==> src/rtl/regfile_mp_pkg.sv <==
// -----------------------------------------------------------------------------
// regfile_mp_pkg
// Shared definitions for the multi-port register file:
//   - state_t : clear sequencer states (IDLE, CLEAR)
//   - CC_N / CC_Z / CC_P : condition-code encodings for {N,Z,P}
//   - cc_encode() : maps sign/zero flags of a written value to a CC code
// Optional feature macro used by the register file: REGFILE_MP_BYPASS_EN
// -----------------------------------------------------------------------------
package regfile_mp_pkg;

   typedef enum logic [0:0] {
      IDLE  = 1'b0,
      CLEAR = 1'b1
   } state_t;

   localparam logic [2:0] CC_N = 3'b100;
   localparam logic [2:0] CC_Z = 3'b010;
   localparam logic [2:0] CC_P = 3'b001;

   // Negative wins over zero; a value cannot be both, so order only matters
   // for clarity.
   function automatic logic [2:0] cc_encode(input logic neg_s, input logic zero_s);
      logic [2:0] cc_s;
      if (neg_s) begin
         cc_s = CC_N;
      end else if (zero_s) begin
         cc_s = CC_Z;
      end else begin
         cc_s = CC_P;
      end
      return cc_s;
   endfunction

endpackage

==> src/rtl/regfile_mp_clr_fsm.sv <==
// -----------------------------------------------------------------------------
// regfile_mp_clr_fsm
// Bulk-clear sequencer and write qualification for regfile_mp.
// Ports:
//   clk, rst_n   : clock, asynchronous active-low reset
//   ld_reg       : raw write request
//   clr_req      : bulk clear request (ignored while clearing)
//   wr_accept    : write may update the array this cycle (IDLE only)
//   clr_start    : IDLE->CLEAR transition happens at the coming edge
//   clr_en       : array entry clr_idx is zeroed at the coming edge
//   clr_idx      : index of the entry being cleared
//   clr_busy     : registered, high for exactly DEPTH cycles per clear
//   wr_drop      : registered one-cycle pulse after a write rejected in CLEAR
// -----------------------------------------------------------------------------
module regfile_mp_clr_fsm
   import regfile_mp_pkg::*;
#(
   parameter int DEPTH = 8,
   parameter int AW    = $clog2(DEPTH)
) (
   input  logic          clk,
   input  logic          rst_n,
   input  logic          ld_reg,
   input  logic          clr_req,
   output logic          wr_accept,
   output logic          clr_start,
   output logic          clr_en,
   output logic [AW-1:0] clr_idx,
   output logic          clr_busy,
   output logic          wr_drop
);

   localparam logic [AW-1:0] LAST_IDX = AW'(DEPTH - 1);
   localparam logic [AW-1:0] ONE_IDX  = AW'(1);
   localparam logic [AW-1:0] ZERO_IDX = AW'(0);

   state_t state_r;

   // Decode the current state into per-cycle qualifiers for the array.
   always_comb begin
      wr_accept = 1'b0;
      clr_start = 1'b0;
      clr_en    = 1'b0;
      case (state_r)
         IDLE: begin
            wr_accept = ld_reg;
            clr_start = clr_req;
         end
         CLEAR: begin
            clr_en = 1'b1;
         end
         default: begin
            clr_en = 1'b0;
         end
      endcase
   end

   // Sequencer state, clear index, busy flag and dropped-write pulse.
   always_ff @(posedge clk or negedge rst_n) begin
      if (!rst_n) begin
         state_r  <= IDLE;
         clr_idx  <= ZERO_IDX;
         clr_busy <= 1'b0;
         wr_drop  <= 1'b0;
      end else begin
         wr_drop <= ld_reg & (state_r == CLEAR);
         case (state_r)
            IDLE: begin
               if (clr_req) begin
                  state_r  <= CLEAR;
                  clr_idx  <= ZERO_IDX;
                  clr_busy <= 1'b1;
               end else begin
                  state_r  <= IDLE;
                  clr_busy <= 1'b0;
               end
            end
            CLEAR: begin
               // clr_req is deliberately not looked at here: no restart.
               if (clr_idx == LAST_IDX) begin
                  state_r  <= IDLE;
                  clr_idx  <= ZERO_IDX;
                  clr_busy <= 1'b0;
               end else begin
                  clr_idx  <= clr_idx + ONE_IDX;
                  clr_busy <= 1'b1;
               end
            end
            default: begin
               state_r  <= IDLE;
               clr_idx  <= ZERO_IDX;
               clr_busy <= 1'b0;
            end
         endcase
      end
   end

endmodule

==> src/rtl/regfile_mp.sv <==
// -----------------------------------------------------------------------------
// regfile_mp
// Multi-read-port register file with condition codes and bulk clear.
// Parameters: WIDTH (data bits), DEPTH (entries, power of two >= 2),
//             NRD (read ports).
// Ports:
//   clk, rst_n : clock, asynchronous active-low reset
//   ld_reg, dr, data : write enable, write address, write data
//   ld_cc      : load cc_nzp from data on an accepted write
//   sr_addr    : packed read addresses, port i at [i*AW +: AW]
//   sr_data    : packed combinational read data, port i at [i*WIDTH +: WIDTH]
//   cc_nzp     : condition code register {N,Z,P}
//   clr_req    : start a DEPTH-cycle clear of all entries
//   clr_busy   : high while the clear runs
//   wr_drop    : one-cycle pulse after a write arrives during a clear
// Optional macro: REGFILE_MP_BYPASS_EN -- when defined, a read of the address
// being written in the same cycle returns the incoming data.
// -----------------------------------------------------------------------------
module regfile_mp
   import regfile_mp_pkg::*;
#(
   parameter  int WIDTH = 16,
   parameter  int DEPTH = 8,
   parameter  int NRD   = 2,
   localparam int AW    = $clog2(DEPTH)
) (
   input  logic                 clk,
   input  logic                 rst_n,
   input  logic                 ld_reg,
   input  logic [AW-1:0]        dr,
   input  logic [WIDTH-1:0]     data,
   input  logic                 ld_cc,
   input  logic [NRD*AW-1:0]    sr_addr,
   output logic [NRD*WIDTH-1:0] sr_data,
   output logic [2:0]           cc_nzp,
   input  logic                 clr_req,
   output logic                 clr_busy,
   output logic                 wr_drop
);

   logic [WIDTH-1:0] regs_r [DEPTH];
   logic [2:0]       cc_r;
   logic             wr_accept_s;
   logic             clr_start_s;
   logic             clr_en_s;
   logic [AW-1:0]    clr_idx_s;

   regfile_mp_clr_fsm #(
      .DEPTH (DEPTH),
      .AW    (AW)
   ) u_clr_fsm (
      .clk       (clk),
      .rst_n     (rst_n),
      .ld_reg    (ld_reg),
      .clr_req   (clr_req),
      .wr_accept (wr_accept_s),
      .clr_start (clr_start_s),
      .clr_en    (clr_en_s),
      .clr_idx   (clr_idx_s),
      .clr_busy  (clr_busy),
      .wr_drop   (wr_drop)
   );

   // Storage array: clear sweep and accepted writes are mutually exclusive
   // because writes are only accepted outside the clear.
   always_ff @(posedge clk or negedge rst_n) begin
      if (!rst_n) begin
         for (int i = 0; i < DEPTH; i++) begin
            regs_r[i] <= {WIDTH{1'b0}};
         end
      end else if (clr_en_s) begin
         regs_r[clr_idx_s] <= {WIDTH{1'b0}};
      end else if (wr_accept_s) begin
         regs_r[dr] <= data;
      end else begin
         regs_r[dr] <= regs_r[dr];
      end
   end

   // Condition codes: entering a clear forces Z, even when a write with
   // ld_cc is accepted on that same edge.
   always_ff @(posedge clk or negedge rst_n) begin
      if (!rst_n) begin
         cc_r <= CC_Z;
      end else if (clr_start_s) begin
         cc_r <= CC_Z;
      end else if (wr_accept_s && ld_cc) begin
         cc_r <= cc_encode(data[WIDTH-1], data == {WIDTH{1'b0}});
      end else begin
         cc_r <= cc_r;
      end
   end

   assign cc_nzp = cc_r;

   // Independent combinational read ports.
   always_comb begin
      sr_data = {(NRD*WIDTH){1'b0}};
      for (int i = 0; i < NRD; i++) begin
`ifdef REGFILE_MP_BYPASS_EN
         if (wr_accept_s && (sr_addr[i*AW +: AW] == dr)) begin
            sr_data[i*WIDTH +: WIDTH] = data;
         end else begin
            sr_data[i*WIDTH +: WIDTH] = regs_r[sr_addr[i*AW +: AW]];
         end
`else
         sr_data[i*WIDTH +: WIDTH] = regs_r[sr_addr[i*AW +: AW]];
`endif
      end
   end

endmodule

==> config.mk <==
export PLATFORM = ihp-sg13g2
export DESIGN_NAME = regfile_mp
export DESIGN_NICKNAME = d
export VERILOG_FILES = /design/src/rtl/regfile_mp_pkg.sv /design/src/rtl/regfile_mp_clr_fsm.sv /design/src/rtl/regfile_mp.sv
export SDC_FILE = /design/constraint.sdc
export NUM_CORES = 1
export LEC_CHECK = 0
export BUFFER_PORTS_ARGS = -buffer_cell sg13g2_buf_2
export CORE_MARGIN = 20
export CORE_UTILIZATION = 50
export DETAILED_ROUTE_END_ITERATION = 6
export GPL_ROUTABILITY_DRIVEN = 0
export HOLD_SLACK_MARGIN = 0.1
export PLACE_DENSITY_LB_ADDON = 0.08
export SYNTH_ARGS = -nofsm -noshare
export SYNTH_HDL_FRONTEND = slang
export SYNTH_SLANG_ARGS = --single-unit
==> constraint.sdc <==
create_clock -name clk -period 1.4 [get_ports clk]
set_clock_uncertainty 0.05 [all_clocks]
set_input_delay 0 -clock clk [delete_from_list [all_inputs] [get_ports clk]]
set_output_delay 0 -clock clk [all_outputs]
set_load 0.02 [all_outputs]
======== Word-level counts from Yosys, hierarchy flattened ========
Cells that the tools add are included.
cells by class
  add/sub/neg operators ................... 1
  $mul .................................... 0
  divide/modulo/power cells ............... 0
  magnitude comparators ................... 6
  eq/ne operators ......................... 2
  shift-type cells ........................ 0
  multiplexer cells ....................... 30
  bitwise gates (word level) .............. 8
  reductions and logical operators ........ 5
operator list
  cell                 number
  $bwmux 128           2
  $mux 128             2
  $bmux 16 s3          3
  $and 128x128->128    1
  $mux 16              8
  $not 128->128        1
  $demux 16 s3         2
  $ge 4x4->1 const B   4
  $logic_not 16->1     1
  $not 3->4            4
  $mux 3               5
  $lt 4x1->1 const B   2
  $pmux 3 s2           1
  $mux 1               5
  $add 3x1->3 const B  1
  $eq 3x3->1 const B   1
  $logic_and 1x1->1    3
  $mux 2               1
  $ne 2x2->1 const B   1
  $pmux 1 s2           1
  $reduce_bool 2->1    1
  $and 1x1->1          1
  $not 1->1            1
storage, ports and cells
  bits in registers ....................... 136
  latch bits .............................. 0
  bits in writable memories ............... 0
  memory bits (read-only) ................. 0
  bits of input ports ..................... 30
  output and inout bits ................... 37
  word-level logic and storage cells ...... 64
  memories ................................ 0

======== Logic depth before layout (Yosys ltp) ========
Gate-level depths: netlist of the first run.
  word-level depth ........................ 8
  gate-level depth with buffers ........... 9
  depth with buffers taken out ............ 5

======== By module ========
A second synthesis of the first run with hierarchy kept.
unflattened totals
  cell total of the unflattened synthesis .. 874
  area, all modules ....................... 15746.3 µm²
modules (own cells, without submodules)
  module              times used  cells each  area an instance (µm²)  sequential area each (µm²)
  regfile_mp          1           851         15347.1                 6417.5
  regfile_mp_clr_fsm  1           23          399.1                   244.9

======== Worst setup path before layout of the first run ========
OpenSTA, ideal clock, no wires.
  kind .................................... register -> register
  from .................................... register u_clr_fsm.clr_busy (netlist name)
  to ...................................... register regs_r[73] in the netlist's numbering
  arrival ................................. 0.983 ns
  required time ........................... 1.228 ns
  path slack .............................. 0.245 ns
  cell stages (with the launch flop) ...... 9
  path buffers ............................ 3
  period minus slack after synthesis ...... 1.155 ns
  cells stage by stage .................... dfrbpq_1 > buf_4 > nor2b_1 > buf_8 > a221oi_1 > a21o_1 > buf_2 > and2_1 > o21ai_1
RTL lines
  element                        line              source
  end signal, assigned by index  regfile_mp.sv:69  regs_r[i] <= {WIDTH{1'b0}};
  end signal, assigned by index  regfile_mp.sv:72  regs_r[clr_idx_s] <= {WIDTH{1'b0}};
  end signal, assigned by index  regfile_mp.sv:74  regs_r[dr] <= data;
  end, declared                  regfile_mp.sv:41  logic [WIDTH-1:0] regs_r [DEPTH];

======== Worst setup path after layout of the first run ========
  from .................................... input dr[0]
  to ...................................... register regs_r[16] in the netlist's numbering
on the way
  cells in the longest elaborated chain, start to end .. 8
  elaborated cells between the ends (all ways) .. 13
ends and longest elaborated chain
  element                                                                line                                source
  start, declared                                                        regfile_mp.sv:30                    input logic [AW-1:0] dr,
  $not 3->4 (implied by the code) (*)                                    regfile_mp.sv:74, regfile_mp.sv:76
  $ge 4x4->1 (implied by the code) / $lt 4x1->1 (equally long branches)  regfile_mp.sv:74, regfile_mp.sv:76
  $logic_and 1x1->1 (implied by the code)                                regfile_mp.sv:74, regfile_mp.sv:76
  $mux 16 (implied by the code)                                          regfile_mp.sv:74, regfile_mp.sv:76
  $demux 16 s3                                                           regfile_mp.sv:74, regfile_mp.sv:76
  $bwmux 128, on equally long branches                                   regfile_mp.sv:76, regfile_mp.sv:74
  $mux 128 (*)                                                           regfile_mp.sv:73                    end else if (wr_accept_s) begin
  $mux 128 (*)                                                           regfile_mp.sv:71                    end else if (clr_en_s) begin
  end signal, assigned by index                                          regfile_mp.sv:72
  end signal, assigned by index                                          regfile_mp.sv:74
  end signal, assigned by index                                          regfile_mp.sv:76                    regs_r[dr] <= regs_r[dr];
Every way passes the cells marked *; elsewhere a longest branch is shown, timed or not. The select of a mux whose other input is x is not followed.
A chain may end at the register's enable or synchronous reset.

==> results of run 1 <==
## where the power goes
group	switching (mW)	internal [mW]
sequential	0.449	6.19
combinational	1.90	1.46
clock	1.48	3.40
## area by class of cell
class / count / area share (%)
inverter: 12 / 0.378
multi-input combinational: 592 / 42.3
sequential: 136 / 35.6
clock buffer: 49 / 8.04
clock inverter: 8 / 0.233
timing repair buffer: 254 / 13.4
## synth_stat cells, types with 2 or more instances
master    number  share of area [%]
buf_4         13                1.2
buf_1         23                1.1
and2_1        17               0.99
nand4_1        2               0.14
nand3b_1      15                1.2
inv_1          9               0.31
nor2_2         3               0.21
nor4_1         4               0.28
nor2_1        15               0.70
a21oi_1       13               0.75
or3_1          4               0.32
inv_2          3               0.14
dfrbpq_1     136                 43
buf_2         38                2.2
o21ai_1      152                8.8
mux2_1        60                7.0
nor2b_2        3               0.24
nand2b_1       9               0.52
nand2_1      148                6.9
a22oi_1       35                2.4
a221oi_1       7               0.65
nand3_1        7               0.41
a21oi_2        3               0.28
mux4_1        69                 17
nor2b_1        8               0.46
nand2_2        5               0.35
a21o_1        10               0.81
buf_8         10                1.5
buf_16         2               0.58
## final timing paths
kind,end,slack (ps),depth (start not counted)
max,regs_r[16],20,10
min,u_clr_fsm.wr_drop,160,4
max reg2reg,regs_r[19],70,8
min reg2reg,cc_nzp[0],260,2
max in group asynchronous,regs_r[67],480,4
min in group asynchronous,regs_r[46],350,3
## state kept, by name (all words and copies together), names as in the netlist
signal and flops:
regs_r 128, u_clr_fsm.wr_drop 1, u_clr_fsm.clr_idx 3, cc_nzp 3, u_clr_fsm.clr_busy 1
## through the flow
stage                     power, mW  utilization (%)
after floorplan                8.67                -
after global placement         9.69             53.9
after detailed placement       9.75             53.9
after CTS                      14.7             60.2
after global routing           15.4             60.9
final                          14.9             60.9
## metal layers
layer   global-route usage [%]  part of all wire (%)
Metal5                       0                  0.22
Metal4                   0.308                   5.3
Metal3                    19.3                    46
Metal2                    28.0                    48
## tightest hold or removal path, delay by kind of cell
kind                   cells  cell delay [ps]
buffers and inverters      3              530
and+or+nand+nor            1               30
## what timing repair did
action / in CTS / in global routing
setup buffers: 0 / 14
hold buffers: 25 / 0
resized for setup: 0 / 16
setup endpoints to repair: 0 / 87
hold endpoints to repair: 149 / 0
## logic make-up (layout without fill, tap and decap cells)
group	Yosys count	count (layout)	share of synthesized area (%)
flip-flops	136	136	42.6
AO/OA/AOI/OAI	220	220	13.7
buffers and inverters	98	323	7.01
multiplexers	129	129	23.8
AND/OR/NAND/NOR	242	242	12.8
XOR/XNOR	1	1	0.0927
==> results.toml, run 1 <==
[routing]
wl_metal3_um = 19600
wl_per_cell_um = 40.1
first_pass_iters = 4
wl_metal2_um = 20300
routed-wl-metal4_um = 2250
drt_iter0_drc = 559
drc_errors = 0
via_count = 7814
ant_nets = 0
vias_per_cell = 7.43
routed_wl_um = 42200

[sta]
drv_fanout = 1
finalWorstSetupSlack_ps = 24.3
final_max_slew_viol_count = 0
setup_tns_ps = 0
relSlewSlack_pct = 82.8
holdWs_ps = 157
fin_crit_ps = 1380
hold_viol = 0
tightest_slew_ps = 433
finalCritPeriodShare_pct = 98.3
fmax_mhz = 727
setup_violations = 0

[finish]
layout-drive-gt1-share_pct = 18.8
final_cells = 1051
layout_common_cells = "o21ai_1 (152), nand2_1 (146), dfrbpq_1 (135), buf_2 (104), buf_1 (104)"
seqCellArea_mm2 = 0.00666
area_growth_pct = 19.5
nets = 1075
antenna_cells = 0
post-route-cell-area_mm2 = 0.0187
final_common_cell = "o21ai_1"
multiInputGateArea_mm2 = 0.00791
fillCellCount = 1574

[placed_design]
place_area_mm2 = 0.0165
dp_slack_ps = -35.6
dp_cells = 955
hpwlAfterDp_um = 31400
portBuffers = 66

[clock_network]
clock-sinks = 136
cts_htree_levels = 5
cts_tree = "built"
clk_latency_ps = 390
clockBufferDepth = 3
cts_made_buffers = 49
clk_pin_slew_ps = 30
root_buffer = "buf_8"

[worst_setup_path]
cpPeakStageDelay_ps = 460
worst_setup_path_start_kind = "input pin"
crit_top_cell = "buf_1"
criticalPathCategory = "input pin to register"
critPathLaunch = "dr[0]"
crit_slowest_cell = "dlygate4sd3_1"
critPathArrivalTime_ps = 1580
worstPathRequired_ps = 1610
path_max_fanout = 8
cp-end-kind = "register"
path_delay_family = "buffers and inverters"
critPathBufInv = 6
crit_chain = "buf_2, dlygate4sd3_1, buf_8, nor2b_1, buf_1, a22oi_1, buf_1, buf_1, nand2_1, o21ai_1"
timing.rr.start = "u_clr_fsm.clr_busy"

[outcome]
violations = "max-fanout violations"
status = "finished with violations"

[power_and_ir_drop]
cellLeakagePower_nw = 881
ir_drop_v = 0.0227
power_density_mw_per_mm2 = 796

[global_route]
grt_pass1_wl_um = 61400
grt_overflow = 0
grt_use_total_pct = 11.7
grt_max_degree = 17
antenna_found_initial = 0
grt_pass1_vias = 7732

[floorplanning]
ioPinCount = 67
tap_cells = 0
coreArea_mm2 = 0.0307
row_count = 46
die_w_um = 217
start_util_pct = 51.0
die_h_um = 217
dieArea_mm2 = 0.0471

[synth]
ys_seq_area_share_pct = 42.6
synth_fp_nets = 856
yosys.cell_types.count = 32
ys_ff_latch = 136
syn_avg_cell_area_um2 = 19.0
syn_inst = 826
ys_dominant_reg_cell = "dfrbpq_1"
synthesis.area_mm2 = 0.0157
yosysWarningCount = 1

[worst_hold_path]
hold_path_class = "input pin to register"
hold_path.startpoint = "ld_reg"

[job]
max_cap_viol_count = 0
Power figures use the tool's default switching activity.
==> inputs of run 2 (changes only) <==
Settings changed: ABC_AREA set to 1.
==> run 2 against run 1 <==
Net effect:
- sequential power fell by 5.0%
- the run still ends with max-fanout violations unresolved
- highest routed layer unchanged
- critical path depth down 4
- register-to-register slack gained 30 ps
- hold slack got worse by 29 ps
- critical path type is now register to register
==> results.toml, run 2 <==
[outcome]
status = "finished with violations"
violations = "max-fanout violations"

[worst_hold_path]
hold_path_class = "input pin to register"
hold_end = "u_clr_fsm.wr_drop"
whs_path_depth = 4
hold_path.startpoint = "ld_reg"

[synth]
yosys.cell_types.count = 25
ys_top_cells_by_count = "nand2_1 (541), nor2_1 (160), dfrbpq_1 (136)"
synth_area_leaders = "dfrbpq_1 (37%), nand2_1 (22%), a21oi_1 (6.8%), nor2_1 (6.5%), o21ai_1 (6.5%)"
syn_avg_cell_area_um2 = 11.8
ys_dominant_reg_cell = "dfrbpq_1"
synth_top_area_share_pct = 37.1
yosys.area.top_type = "dfrbpq_1"
syn_inst = 1528
synth_fp_nets = 1558
synthesis.area_mm2 = 0.0180
ys_ff_latch = 136
yosysWarningCount = 1
ys_seq_area_share_pct = 37.1
synth_most_common_cell = "nand2_1"

[global_route]
grt_pass1_wl_um = 78200
grt_use_total_pct = 13.2
grt_overflow = 0
antenna_found_initial = 0
grt_max_degree = 17
grt_pass1_vias = 10800

[power_and_ir_drop]
cellLeakagePower_nw = 971
power_density_mw_per_mm2 = 677
ir_drop_v = 0.0178

[clock_network]
clock-sinks = 136
cts_htree_levels = 5
cts_made_buffers = 49
cts_tree = "built"
clockBufferDepth = 3
clk_latency_ps = 370
root_buffer = "buf_8"
clk_pin_slew_ps = 30

[sta]
setup_tns_ps = 0
finalWorstSetupSlack_ps = 98.1
drv_fanout = 1
tightest_slew_ps = 393
final_max_slew_viol_count = 0
relSlewSlack_pct = 84.3
holdWs_ps = 128
fin_crit_ps = 1300
finalCritPeriodShare_pct = 93.0
setup_violations = 0
rsz0062_at_grt = "false"
fmax_mhz = 768
hold_viol = 0

[worst_setup_path]
cp-end-kind = "register"
cpPeakStageDelay_ps = 280
criticalPathCategory = "register to register"
reg2reg_slack_ps = 100
crit_slowest_cell = "dfrbpq_1"
crit_chain = "inv_4, buf_1, a22oi_1, buf_2, nand2_1, nand2_1"
reg2reg_depth = 6
worstPathRequired_ps = 1600
critPathArrivalTime_ps = 1500
crit_top_cell = "nand2_1"
worst_setup_path_start_kind = "register"
timing.rr.start = "u_clr_fsm.clr_busy"
timing.rr.end = "regs_r[48]"
path_max_fanout = 8

[finish]
final_common_cell = "nand2_1"
regMostFlops = "regs_r"
layout_common_cells = "nand2_1 (541), nor2_1 (160), dfrbpq_1 (136), buf_1 (136), a21oi_1 (134)"
layout-drive-gt1-share_pct = 12.7
nets = 1779
area_growth_pct = 17.2
largest_reg_flops = 128
post-route-cell-area_mm2 = 0.0211
fillCellCount = 2041
final_util_pct = 60.1
antenna_cells = 0

[floorplanning]
start_util_pct = 51.3
die_h_um = 230
row_count = 49
tap_cells = 0
dieArea_mm2 = 0.0527
coreArea_mm2 = 0.0350
die_w_um = 230
ioPinCount = 67

[routing]
via_count = 10965
wl_per_cell_um = 29.7
drt_iter0_drc = 709
ant_nets = 0
drc_errors = 0
vias_per_cell = 6.25
routed_wl_um = 52000
first_pass_iters = 5

[placed_design]
place_area_mm2 = 0.0191
dp_slack_ps = 19.3
hpwlAfterDp_um = 39600
portBuffers = 66

[job]
max_cap_viol_count = 0
## run 2: critical path, delay by kind of cell (launching register included)
family	cells	cell delay (ps)
buffers and inverters	3	480
AO/OA/AOI/OAI	1	240
flip-flops	1	280
AND/OR/NAND/NOR	2	130
## run 2: kinds of logic after synthesis
| logic type | share of synthesized area [%] |
|---|---|
| AND/OR/NAND/NOR | 35.3 |
| AO/OA/AOI/OAI | 17.5 |
| buffers and inverters | 10.1 |
| flip-flops | 37.1 |
## run 2: metrics by stage
step                std cells  power (mW)
finish                   1755        14.3
CTS                      1754        14.2
detailed placement       1674        9.26
global placement         1674        9.25
floorplan                1528        8.05
global route             1755        14.8
## run 2: final cells by class
cell class	count	area, um2	share of cell area (%)
Inverter	107	604	2.87
Multi-Input combinational cell	1163	9490	45.1
Timing Repair Buffer	292	2760	13.1
Clock inverter	8	43.5	0.207
Clock buffer	49	1500	7.14
Sequential cell	136	6660	31.6
## run 2: where the power goes
| part | switching [mW] | total (mW) | internal [mW] |
|---|---|---|---|
| clock network | 1.52 | 4.92 | 3.40 |
| registers | 0.298 | 6.31 | 6.02 |
| logic | 2.07 | 3.02 | 0.950 |
## run 2: worst max-delay path by stage
| stage | start | to | slack, ps | depth (start not counted) |
|---|---|---|---|---|
| 3_3_place_gp | dr[0] | regs_r[61] | 50 | 8 |
| 2_1_floorplan | u_clr_fsm.clr_busy | regs_r[21] | 300 | 8 |
| 5_1_grt | u_clr_fsm.clr_busy | regs_r[34] | 1 | 8 |
| 4_1_cts | dr[0] | regs_r[59] | 4 | 9 |
| 3_5_place_dp | dr[0] | regs_r[48] | 20 | 8 |
| 6_report | u_clr_fsm.clr_busy | regs_r[48] | 100 | 6 |
## run 2: metal layers
metal / routed length (um) / global-route usage [%]
Metal5: 186 / 0
Metal4: 3280 / 0.402
Metal3: 24800 / 22.5
Metal2: 23800 / 30.7
## run 2: repair_timing
action / 4_1_cts / 5_1_grt
setup buffers: 0 / 1
setup endpoints to repair: 0 / 27
hold buffers: 23 / 0
hold endpoints to repair: 149 / 0
resized for setup: 0 / 3
==> inputs of run 3 (changes only) <==
Settings changed: PLACE_DENSITY_LB_ADDON 0.08 to 0.12.
==> run 3 against run 2 <==
Net effect:
- the flow still finishes with violations (max-fanout violations)
- power shrank 0.91%
- clock power is essentially flat
- combinational power shrank 4%
- first-iteration DRC count rose by 19%
- flip-flop and latch count is the same
- highest routed layer unchanged
==> results.toml, run 3 (synthesis results as in run 2) <==
[clock_network]
cts_tree = "built"
clockBufferDepth = 3
clk_pin_slew_ps = 20
clock-sinks = 136
cts_made_buffers = 49
cts_setup_buffers = 0
clk_latency_ps = 380
cts_htree_levels = 5
root_buffer = "buf_8"

[worst_setup_path]
crit_slowest_cell = "dlygate4sd3_1"
crit_chain = "dlygate4sd3_1, buf_2, buf_1, nor3_2, buf_2, nand2_1, nand2_1, nor2_1, nand3_1, nand2_1, nand2_1"
cp-end-kind = "register"
path_max_fanout = 8
path_delay_family = "buffers and inverters"
critPathArrivalTime_ps = 1520
worstPathRequired_ps = 1610
criticalPathCategory = "input pin to register"
worst_setup_path_start_kind = "input pin"
cpPeakStageDelay_ps = 360
critPathBufInv = 4
crit_top_cell = "nand2_1"

[sta]
finalCritPeriodShare_pct = 93.8
final_max_slew_viol_count = 0
rsz0062_at_grt = "false"
setup_tns_ps = 0
fin_crit_ps = 1310
relSlewSlack_pct = 82.5
hold_viol = 0
setup_violations = 0
drv_fanout = 1
tightest_slew_ps = 439
fmax_mhz = 762
holdWs_ps = 145

[global_route]
grt_pass1_vias = 10725
grt_use_total_pct = 12.6
grt_max_degree = 17
antenna_found_initial = 0
grt_overflow = 0
grt_pass1_wl_um = 75000

[routing]
via_count = 10906
wl_per_cell_um = 28.7
first_pass_iters = 5
drc_errors = 0
ant_nets = 0
drt_iter0_drc = 847
routed_wl_um = 50000
vias_per_cell = 6.25

[finish]
final_common_cell = "nand2_1"
seqCellArea_mm2 = 0.00666
fillCellCount = 2019
antenna_cells = 0
layout_common_cells = "nand2_1 (541), nor2_1 (160), buf_1 (153), dfrbpq_1 (136), a21oi_1 (134)"
area_growth_pct = 16.1
multiInputGateArea_mm2 = 0.00949
post-route-cell-area_mm2 = 0.0209
regMostFlops = "regs_r"
nets = 1769
layout-drive-gt1-share_pct = 11.2
largest_reg_flops = 128

[floorplanning]
die_w_um = 230
row_count = 49
dieArea_mm2 = 0.0527
die_h_um = 230
ioPinCount = 67
start_util_pct = 51.3
tap_cells = 0
coreArea_mm2 = 0.0350

[outcome]
violations = "max-fanout violations"
status = "finished with violations"

[worst_hold_path]
hold_path_class = "input pin to register"

[placed_design]
hpwlAfterDp_um = 38700
portBuffers = 66
place_area_mm2 = 0.0189

[power_and_ir_drop]
power_density_mw_per_mm2 = 677
cellLeakagePower_nw = 985
ir_drop_v = 0.0396

[job]
max_cap_viol_count = 0
## run 3: cell types whose count changed in the layout (fill, tap and decap cells not counted)
cell | previous run | this run
buf_2 | 112 | 94
buf_8 | 41 | 39
buf_1 | 136 | 153
buf_4 | 13 | 6
## run 3: cell type report
cell class / count / area share (%)
multi-input combinational: 1163 / 45.5
sequential: 136 / 31.9
timing repair buffer: 282 / 12.3
clock buffer: 49 / 7.21
inverter: 107 / 2.89
clock inverter: 8 / 0.209
## run 3: per-stage QoR
step / util [%] / instances / power [mW] / setup slack (ps)
finish: 59.6 / 1745 / 14.1 / 87.4
global route: 59.6 / 1745 / 14.6 / 0.458
CTS: 59.6 / 1745 / 14.0 / 111
detailed placement: 54.1 / 1665 / 9.14 / 145
global placement: 54.1 / 1665 / 9.13 / 137
floorplan: - / 1528 / 8.05 / 298
## run 3: worst paths after layout
kind	start	endpoint	slack (ps)	depth (start not counted)
hold reg to reg	regs_r[91]	regs_r[91]	240	2
setup reg to reg	u_clr_fsm.clr_busy	regs_r[86]	140	6
min in group asynchronous	rst_n	regs_r[87]	220	2
hold / removal	ld_reg	u_clr_fsm.wr_drop	140	4
max in group asynchronous	rst_n	regs_r[18]	530	4
setup / recovery	dr[0]	regs_r[32]	90	11
## run 3: power by group
group | internal (mW) | switching (mW) | total (mW)
logic | 0.862 | 2.03 | 2.90
registers | 6.02 | 0.311 | 6.33
clock network | 3.40 | 1.50 | 4.91
## run 3: timing repair
item                                    4_1_cts  5_1_grt
endpoints found under the hold margin       161        0
gates resized for setup                       0        1
endpoints found under the setup margin        0        7
hold buffers                                 23        0
## run 3: worst register-to-register path, delay by kind of cell (launching register included)
family / cells / stage delay [ps]
buffers and inverters: 2 / 330
DFF: 1 / 230
AOI/OAI and AO/OA: 1 / 330
and+or+nand+nor: 3 / 200
## run 3: metal layers
| layer | wire length [um] | vias to the layer above | share of wire [%] | global-route usage, % |
|---|---|---|---|---|
| Metal5 | 144 | - | 0.29 | 0.107 |
| Metal4 | 2610 | 12 | 5.2 | 0.368 |
| Metal3 | 24200 | 419 | 48 | 21.6 |
| Metal2 | 23100 | 5058 | 46 | 29.0 |
| Metal1 | - | 5417 | - | - |
